### src/rtl/mac_sched.sv
// mac_sched: tile sequencer for the 8x6 systolic MAC array.
// Buffers one weight set, replays it row by row under the array's w_en skew,
// streams cfg_len framed activation vectors, waits for the result to drain,
// then pulses done.
// Optional build macro: MAC_SCHED_PERF_EN adds perf_busy_cyc / perf_stall_cyc.
//
// state     | meaning
// ----------+-----------------------------------------------------------
// S_IDLE    | waiting for start; cfg_* latched on start
// S_LOAD_W  | accepting ROW weight beats into the buffer
// S_ISSUE_W | replaying buffer[k] onto w, one row per cycle, no stalls
// S_GAP     | one settle cycle, w held at last row, w_en low
// S_STREAM  | activation pass-through with first/last framing
// S_DRAIN   | waiting for the array's output last
// S_DONE    | one-cycle done pulse
module mac_sched #(
    parameter int DW     = 8,
    parameter int WW     = 8,
    parameter int CW     = 19,
    parameter int ROW    = 8,
    parameter int COLUMN = 6,
    parameter int LW     = 16
) (
    input  logic                     clk,
    input  logic                     rst_n,
    input  logic                     start,
    input  logic [LW-1:0]            cfg_len,
    input  logic [COLUMN-1:0]        cfg_col_en,
    input  logic [CW-1:0]            cfg_bias,
    output logic                     busy,
    output logic                     done,
    input  logic [COLUMN*WW-1:0]     wt_s_data,
    input  logic                     wt_s_valid,
    output logic                     wt_s_ready,
    input  logic [ROW*DW-1:0]        act_s_data,
    input  logic                     act_s_valid,
    output logic                     act_s_ready,
    output logic [COLUMN*WW-1:0]     w,
    output logic [COLUMN-1:0]        w_en,
    output logic [COLUMN*CW-1:0]     ci,
    output logic [ROW*DW-1:0]        mac_m_data,
    output logic                     mac_m_first,
    output logic                     mac_m_last,
    output logic                     mac_m_valid,
    input  logic                     mac_m_ready,
    input  logic                     mac_s_valid,
    input  logic                     mac_s_last
`ifdef MAC_SCHED_PERF_EN
    ,
    output logic [31:0]              perf_busy_cyc,
    output logic [31:0]              perf_stall_cyc
`endif
);

    localparam int KW = (ROW > 1) ? $clog2(ROW) : 1;

    localparam logic [2:0] S_IDLE    = 3'd0;
    localparam logic [2:0] S_LOAD_W  = 3'd1;
    localparam logic [2:0] S_ISSUE_W = 3'd2;
    localparam logic [2:0] S_GAP     = 3'd3;
    localparam logic [2:0] S_STREAM  = 3'd4;
    localparam logic [2:0] S_DRAIN   = 3'd5;
    localparam logic [2:0] S_DONE    = 3'd6;

    logic [2:0]              r_state;
    logic [KW-1:0]           r_k;
    logic [LW-1:0]           r_n;
    logic [LW-1:0]           r_len;
    logic [COLUMN-1:0]       r_col_en;
    logic [COLUMN*WW-1:0]    r_buf [ROW];
    logic [COLUMN*WW-1:0]    r_w;
    logic [COLUMN-1:0]       r_w_en;
    logic [COLUMN*CW-1:0]    r_ci;

    logic w_start_acc;
    logic w_wt_hs;
    logic w_act_hs;
    logic w_k_last;
    logic w_last_beat;
    logic w_stream;

    assign w_start_acc = start && (r_state == S_IDLE);
    assign w_wt_hs     = wt_s_valid && (r_state == S_LOAD_W);
    assign w_stream    = (r_state == S_STREAM);
    assign w_act_hs    = w_stream && act_s_valid && mac_m_ready;
    assign w_k_last    = (r_k == KW'(ROW - 1));
    assign w_last_beat = (r_n == (r_len - LW'(1)));

    // Tile sequencing: state, row index k and beat counter n.
    always_ff @(posedge clk or negedge rst_n) begin
        if (!rst_n) begin
            r_state  <= S_IDLE;
            r_k      <= '0;
            r_n      <= '0;
            r_len    <= '0;
            r_col_en <= '0;
        end else begin
            case (r_state)
                S_IDLE: begin
                    if (start) begin
                        r_len    <= cfg_len;
                        r_col_en <= cfg_col_en;
                        r_k      <= '0;
                        r_state  <= (cfg_len == '0) ? S_DONE : S_LOAD_W;
                    end
                end
                S_LOAD_W: begin
                    if (w_wt_hs) begin
                        if (w_k_last) begin
                            r_k     <= '0;
                            r_state <= S_ISSUE_W;
                        end else begin
                            r_k <= r_k + KW'(1);
                        end
                    end
                end
                S_ISSUE_W: begin
                    if (w_k_last) begin
                        r_k     <= '0;
                        r_state <= S_GAP;
                    end else begin
                        r_k <= r_k + KW'(1);
                    end
                end
                S_GAP: begin
                    r_n     <= '0;
                    r_state <= S_STREAM;
                end
                S_STREAM: begin
                    if (w_act_hs) begin
                        r_n <= r_n + LW'(1);
                        if (w_last_beat) r_state <= S_DRAIN;
                    end
                end
                S_DRAIN: begin
                    if (mac_s_valid && mac_s_last) r_state <= S_DONE;
                end
                S_DONE:  r_state <= S_IDLE;
                default: r_state <= S_IDLE;
            endcase
        end
    end

    // Weight buffer; contents are don't-care until written, so no reset.
    always_ff @(posedge clk) begin
        if (w_wt_hs) r_buf[r_k] <= wt_s_data;
    end

    // Registered weight bus: preload row 0 as the load finishes so each
    // ISSUE_W cycle k presents buffer[k]; w holds the last row through GAP.
    always_ff @(posedge clk or negedge rst_n) begin
        if (!rst_n) begin
            r_w    <= '0;
            r_w_en <= '0;
        end else begin
            r_w_en <= '0;
            if (w_wt_hs && w_k_last) begin
                r_w    <= (r_k == '0) ? wt_s_data : r_buf[0];
                r_w_en <= r_col_en;
            end else if ((r_state == S_ISSUE_W) && !w_k_last) begin
                r_w <= r_buf[r_k + KW'(1)];
            end
        end
    end

    // Bias replicated across all columns from accepted start until IDLE.
    always_ff @(posedge clk or negedge rst_n) begin
        if (!rst_n) begin
            r_ci <= '0;
        end else if (w_start_acc) begin
            r_ci <= {COLUMN{cfg_bias}};
        end else if (r_state == S_DONE) begin
            r_ci <= '0;
        end
    end

    assign busy        = (r_state != S_IDLE);
    assign done        = (r_state == S_DONE);
    assign wt_s_ready  = (r_state == S_LOAD_W);
    assign act_s_ready = w_stream && mac_m_ready;
    assign mac_m_valid = w_stream && act_s_valid;
    assign mac_m_data  = w_stream ? act_s_data : '0;
    assign mac_m_first = mac_m_valid && (r_n == '0);
    assign mac_m_last  = mac_m_valid && w_last_beat;
    assign w           = r_w;
    assign w_en        = r_w_en;
    assign ci          = r_ci;

`ifdef MAC_SCHED_PERF_EN
    // Saturating busy / stream-stall counters, cleared on accepted start.
    always_ff @(posedge clk or negedge rst_n) begin
        if (!rst_n) begin
            perf_busy_cyc  <= '0;
            perf_stall_cyc <= '0;
        end else if (w_start_acc) begin
            perf_busy_cyc  <= '0;
            perf_stall_cyc <= '0;
        end else begin
            if (busy && (perf_busy_cyc != 32'hFFFF_FFFF))
                perf_busy_cyc <= perf_busy_cyc + 32'd1;
            if (w_stream && act_s_valid && !mac_m_ready && (perf_stall_cyc != 32'hFFFF_FFFF))
                perf_stall_cyc <= perf_stall_cyc + 32'd1;
        end
    end
`endif

endmodule
### config.mk
export PLATFORM = ihp-sg13g2
export DESIGN_NAME = mac_sched
export DESIGN_NICKNAME = d
export VERILOG_FILES = /design/src/rtl/mac_sched.sv
export SDC_FILE = /design/constraint.sdc
export NUM_CORES = 1
export LEC_CHECK = 0
export ABC_AREA = 1
export ABC_CLOCK_PERIOD_IN_PS = 1850
export CORE_UTILIZATION = 29
export CTS_CLUSTER_SIZE = 6
export DETAILED_ROUTE_END_ITERATION = 10
export DONT_BUFFER_PORTS = 1
export GPL_ROUTABILITY_DRIVEN = 1
export GPL_TIMING_DRIVEN = 0
export HOLD_SLACK_MARGIN = 0.1
export SLEW_MARGIN = 30
export SYNTH_ARGS = -nofsm -noshare
export SYNTH_HDL_FRONTEND = slang
export SYNTH_SLANG_ARGS = --single-unit
### constraint.sdc
create_clock -name clk -period 1.85 [get_ports clk]
set_clock_uncertainty 0.05 [all_clocks]
set_input_delay 0.37 -clock clk [delete_from_list [all_inputs] [get_ports clk]]
set_output_delay 0.37 -clock clk [all_outputs]
set_load 0.01 [all_outputs]
==> impl_metrics.yaml, run 1 <==
outcome:
  status: "complete, but fails checks"
  violations: "max-fanout violations, negative setup slack"
critical_path:
  r2r-start: "r_len[1]$_DFFE_PN0P_"
  r2r_cells: 21
  cpPeakStageDelay_ns: 0.19
  critPathLaunchType: "flop"
  path_max_fanout: 4
  worstSetupEndpointType: "output pin"
  crit_path_frequent_cell: "nand3_1"
  critPathKind: "reg2out"
  crit_family: "simple AND/OR/NAND/NOR gates"
  cp_slowest_cell: "dfrbpq_2"
  r2r_setup_slack_ns: -0.04
  critical_path_arrival_ns: 1.85
  path_cells: "nor2_2, nand3_1, buf_4, nor3_2, nand3_1, buf_4, nor3_2, nand3_1, buf_4, nor2_2, nand3_1, nand2_1, nand2_2, nand2_2, nand3_1, buf_4, nor2b_2"
  critPathBufInv: 4
  critPathRequiredTime_ns: 1.43
  r2r_end: "r_state[2]$_DFFE_PN0P_"
layout:
  fill_cells: 8726
  layout_commonest_cell: "dfrbpq_1"
  drive_gt1_share_pct: 11.9
  stdcell_area_sq_um: 52100
  final_cell_mix: "dfrbpq_1 (498), o21ai_1 (477), nand2_1 (452)"
  area.growth.synth_to_final_pct: 27.0
  nNetsFinal: 3330
  diodes: 0
  fin_util_pct: 37.1
  fin_cells: 3180
synthesis:
  synth_cell_types: 31
  yosysWarnings: 1
  synth_area_sq_um: 41000
  syn_inst: 2454
  synthFlopType: "dfrbpq_1"
  synth-seq-cells: 501
  seq_area_frac_synth_pct: 59.9
  avgSynthCellArea_sq_um: 16.7
sta:
  hold_ws_ns: 0.112
  drv_fanout: 1
  final.period_utilization_pct: 123
  tns_ns: -0.501
  tightestPinTransition_ns: 0.543
  rsz0062_at_grt: "true"
  relSlewSlack_pct: 78.4
  max_freq_mhz: 440
  slew_violations: 0
  hold_viol_final: 0
  setup_slack_ns: -0.423
  setup_violations: 4
  fin_crit_ns: 2.27
global_routing:
  grt_usage_pct: 9.04
  grt_pass1_wl_mm: 171
  antenna_found_initial: 0
  grt_pass1_vias: 20074
  grt_max_degree: 88
  grt-ovfl-total: 0
routing:
  num_vias: 20007
  viasPerCell: 6.29
  ant_nets: 0
  drtPass1Iterations: 5
  drtIter0Drc: 1441
  route.detailed.drc: 0
  avgRoutedWirePerCell_microns: 38.0
  wl_mm: 121
clock_tree:
  cts.sinks: 501
  clk_pin_slew_ns: 0.02
  cts_tree: "done"
  cts-root-buf: "buf_16"
  htreeDepth: 4
  clock_latency_ns: 0.34
  ctsLongestPathBuffers: 3
  numCtsBuffers: 101
placement:
  io_buffers: 0
  postPlaceCellArea_sq_um: 44900
  dpl.cell_count: 2990
  place.gp.congestion: 0.571
  dp_hpwl_mm: 90.9
  post-place-ws_ns: -0.870
run:
  cap_violations: 0
floorplanning:
  fp.dieArea_sq_um: 169000
  start_util_pct: 29.2
  core_area_sq_um: 140000
  n_tap_cell: 0
  die_h_microns: 411
  rows: 99
  die_w_microns: 411
  ios: 400
min_path:
  hp-class: "in2async"
pwr:
  power.density_nw_per_um2: 718
  p_leak_nw: 5850
  peakVddDrop_uv: 16900
  p_total_mw: 37.4
## cell families after synthesis
logic type / after synthesis / synth area share [%]
buffers and inverters: 450 / 7.56
multiplexers: 10 / 0.447
AND/OR/NAND/NOR: 796 / 15.6
AO/OA/AOI/OAI: 681 / 16.0
other: 1 / 0.0177
XOR/XNOR: 15 / 0.531
flip-flops: 501 / 59.9
## where the power goes
part | internal, mW | switching (mW) | total (mW)
clock | 8.88 | 3.84 | 12.7
combinational | 2.36 | 4.21 | 6.57
sequential | 17.2 | 0.906 | 18.1
## synth_stat cells (9+ instances only)
| master | number | area, sq um |
|---|---|---|
| a22oi_1 | 193 | 2090 |
| buf_1 | 265 | 1920 |
| nand2_2 | 10 | 109 |
| nor3_1 | 12 | 109 |
| nor2b_1 | 72 | 653 |
| xnor2_1 | 14 | 203 |
| dfrbpq_1 | 501 | 24500 |
| nor2_1 | 38 | 276 |
| o21ai_1 | 477 | 4330 |
| inv_1 | 160 | 871 |
| nand2_1 | 459 | 3330 |
| mux2_1 | 9 | 163 |
| nand3_1 | 175 | 1590 |
## metal layers
| layer | share of wire (%) | routed length, microns | up-vias | track usage, % |
|---|---|---|---|---|
| Metal4 | 4.9 | 5870 | 27 | 0.426 |
| Metal5 | 0.40 | 479 | - | 0.0999 |
| Metal3 | 47 | 56800 | 673 | 15.4 |
| Metal2 | 48 | 57900 | 9621 | 20.7 |
| Metal1 | - | - | 9686 | - |
## registers in the layout, indices dropped and copies added, names as in the netlist
signal / cells
w_en: 6
r_buf: 384
r_k: 3
r_state: 3
r_n: 16
w: 48
r_len: 16
r_col_en: 6
ci: 19
## worst register-to-register path: stages, from the launching register on
cell	delay [ns]
dfrbpq_2	0.19
nor2_2	0.06
nand3_1	0.07
buf_4	0.09
nor3_2	0.08
nand3_1	0.09
buf_4	0.09
nor3_2	0.10
nand3_1	0.10
buf_4	0.10
nor2_2	0.06
nand2_2	0.07
buf_1	0.08
nand4_1	0.05
nand2_2	0.06
nand3_1	0.04
buf_4	0.10
buf_2	0.08
nand2_2	0.07
nand2_2	0.06
nand2_2	0.05
nand2_2	0.03
## area by class of cell
| cell class | count | area (sq um) | area share (%) |
|---|---|---|---|
| Buffer | 272 | 2260 | 4.34 |
| Clock buffer | 114 | 5150 | 9.89 |
| Inverter | 168 | 940 | 1.81 |
| Multi-Input combinational cell | 1502 | 13600 | 26.2 |
| Sequential cell | 501 | 24500 | 47.2 |
| Tie cell | 384 | 2790 | 5.35 |
| Timing Repair Buffer | 239 | 2750 | 5.29 |
## worst max-delay path by stage
| stage | from | endpoint | slack [ns] | depth (start not counted) |
|---|---|---|---|---|
| floorplan | r_len[1]$_DFFE_PN0P_ | mac_m_last | -0.04 | 16 |
| global placement | r_state[0]$_DFFE_PN0P_ | w[25]$_DFFE_PN0P_ | -0.43 | 13 |
| detailed placement | r_state[0]$_DFFE_PN0P_ | w[30]$_DFFE_PN0P_ | -0.87 | 15 |
| CTS | r_len[1]$_DFFE_PN0P_ | mac_m_last | -0.57 | 16 |
| global route | r_len[1]$_DFFE_PN0P_ | mac_m_last | -0.67 | 17 |
| finish | r_len[1]$_DFFE_PN0P_ | mac_m_last | -0.42 | 17 |
## repair_timing
action | 4_1_cts | 5_1_grt
hold endpoints to repair | 70 | 0
pin swaps | 13 | 21
gates cloned | 0 | 0
endpoints found under the setup margin | 485 | 323
gates resized for setup | 218 | 79
setup buffers | 16 | 16
hold buffers | 44 | 0
Power figures use the tool's default switching activity.
==> run 2, diff against run 1 <==
--- a/config.mk
+++ b/config.mk
@@ -8,3 +8,3 @@
 export ABC_AREA = 1
-export ABC_CLOCK_PERIOD_IN_PS = 1850
+export ABC_CLOCK_PERIOD_IN_PS = 2000
 export CORE_UTILIZATION = 29
@@ -16,3 +16,3 @@
 export HOLD_SLACK_MARGIN = 0.1
-export SLEW_MARGIN = 30
+export SLEW_MARGIN = 40
 export SYNTH_ARGS = -nofsm -noshare
==> constraint.sdc (replaced) <==
create_clock -name clk -period 2 [get_ports clk]
set_clock_uncertainty 0.05 [all_clocks]
set_input_delay 0.1 -clock clk [delete_from_list [all_inputs] [get_ports clk]]
set_output_delay 0.1 -clock clk [all_outputs]
set_load 0.01 [all_outputs]
==> impl_metrics.yaml, run 2 (synthesized netlist as in run 1, its figures left out) <==
critical_path:
  critPathKind: "reg2out"
  path_max_fanout: 4
  critPathBufInv: 4
  critical_path_arrival_ns: 1.91
  worstSetupEndpointType: "output pin"
  cpPeakStageDelay_ns: 0.19
  critPathRequiredTime_ns: 1.85
  path_cells: "nor2_2, nand3_1, buf_4, nor3_2, nand3_1, buf_4, nor3_2, nand3_1, buf_4, nor2_2, nand2_2, a21oi_2, nand2_2, nand2_2, nand3_1, buf_4, nor2b_2"
  critPathLaunchType: "flop"
  crit_family: "simple AND/OR/NAND/NOR gates"
  cp_slowest_cell: "dfrbpq_2"
sta:
  drv_fanout: 4
  rsz0062_at_grt: "true"
  fin_crit_ns: 2.06
  max_freq_mhz: 486
  tightestPinTransition_ns: 0.465
  hold_viol_final: 0
  relSlewSlack_pct: 81.5
  hold_ws_ns: 0.152
  slew_violations: 0
  final.period_utilization_pct: 103
  setup_slack_ns: -0.0578
  setup_violations: 1
layout:
  fin_cells: 3240
  fill_cells: 8689
  layout_commonest_cell: "dfrbpq_1"
  nNetsFinal: 3390
  drive_gt1_share_pct: 8.67
  stdcell_area_sq_um: 52600
  diodes: 0
  final_cell_mix: "dfrbpq_1 (498), o21ai_1 (477), nand2_1 (453)"
  top_register: "r_buf"
  largest_register_ffs: 384
  area.growth.synth_to_final_pct: 28.4
pwr:
  p_leak_nw: 5820
  peakVddDrop_uv: 28600
  power.density_nw_per_um2: 655
routing:
  viasPerCell: 6.27
  ant_nets: 0
  avgRoutedWirePerCell_microns: 37.4
  wl_mm: 121
  drtIter0Drc: 1314
  drtPass1Iterations: 5
  num_vias: 20310
  route.detailed.drc: 0
clock_tree:
  htreeDepth: 4
  cts_tree: "done"
  clk_pin_slew_ns: 0.02
  cts.sinks: 501
  cts-root-buf: "buf_16"
  clock_latency_ns: 0.35
  numCtsBuffers: 101
  ctsLongestPathBuffers: 3
floorplanning:
  die_h_microns: 411
  core_area_sq_um: 140000
  ios: 400
  rows: 99
  die_w_microns: 411
  fp.dieArea_sq_um: 169000
  n_tap_cell: 0
  start_util_pct: 29.2
global_routing:
  antenna_found_initial: 0
  grt_usage_pct: 8.93
  grt_pass1_wl_mm: 170
  grt_max_degree: 118
  grt-ovfl-total: 0
  grt_pass1_vias: 20216
placement:
  io_buffers: 0
  place.gp.congestion: 0.572
  postPlaceCellArea_sq_um: 44900
  post-place-ws_ns: -0.654
  dp_hpwl_mm: 91.1
  dpl.cell_count: 2990
min_path:
  hp-class: "in2reg"
outcome:
  status: "complete, but fails checks"
  violations: "max-fanout violations, negative setup slack"
run:
  cap_violations: 0
-- run 2: cell count changes in the layout (fill, tap and decap cells not counted), moves of 3 or more --
cell / change
nor2b_2: -44
buf_16: +3
nor2_1: +5
buf_8: -13
buf_2: -4
buf_1: +31
nor2_2: -5
nor2b_1: +44
buf_4: -29
dlygate4sd3_1: +72
-- run 2: what timing repair did --
action                                  in CTS  in global routing
hold buffers                                95                 24
setup buffers                                9                  6
endpoints found under the hold margin      536                 91
endpoints found under the setup margin     348                399
pin swaps                                    6                 17
gates resized for setup                     60                 85
-- run 2: layout make-up --
type,instances,area (sq um),share of cell area (%)
inverter,168,938,1.78
clock buffer,114,5150,9.78
multi-input combinational,1502,13400,25.5
sequential,501,24500,46.6
buffer,278,2190,4.16
timing repair buffer,293,3590,6.82
tie,384,2790,5.29
-- run 2: worst register-to-register path: cells and delay by family (launching register included) --
family,cells,stage delay [ns]
and+or+nand+nor,14,1.02
buffers and inverters,6,0.54
DFF,1,0.19
AOI/OAI and AO/OA,1,0.08
-- run 2: path summary, 6_finish.rpt --
path / start / to / slack, ns / cells after the start
min in group asynchronous: rst_n / w[4]$_DFFE_PN0P_ / 0.42 / 2
setup / recovery: r_len[1]$_DFFE_PN0P_ / mac_m_last / -0.06 / 17
hold reg to reg: r_col_en[2]$_DFFE_PN0P_ / w_en[2]$_DFF_PN0_ / 0.22 / 1
hold / removal: wt_s_valid / r_k[1]$_DFFE_PN0P_ / 0.15 / 5
setup reg to reg: r_len[1]$_DFFE_PN0P_ / r_state[2]$_DFFE_PN0P_ / 0.01 / 21
max in group asynchronous: rst_n / w[44]$_DFFE_PN0P_ / 1.22 / 4
-- run 2: report_power, final --
part	switching, mW	total (mW)	internal [mW]
clock	3.56	11.8	8.21
combinational	3.88	5.94	2.06
sequential	0.852	16.7	15.9
-- run 2: per-layer routing --
layer	global-route usage (%)	routed length [microns]	vias up
Metal1	-	-	9792
Metal2	20.2	57800	9727
Metal3	15.6	57200	758
Metal4	0.310	5850	33
Metal5	0.0639	435	-
-- run 2: stage by stage --
step | power, mW | TNS (ns) | utilization [%]
finish | 34.5 | -0.0578 | 37.5
detailed placement | 22.2 | -68.77 | 32.0
floorplan | 20.0 | 0 | -
global placement | 21.8 | -9.66 | 31.2
CTS | 34.2 | -0.0926 | 36.9
global route | 35.6 | -0.683 | 37.5
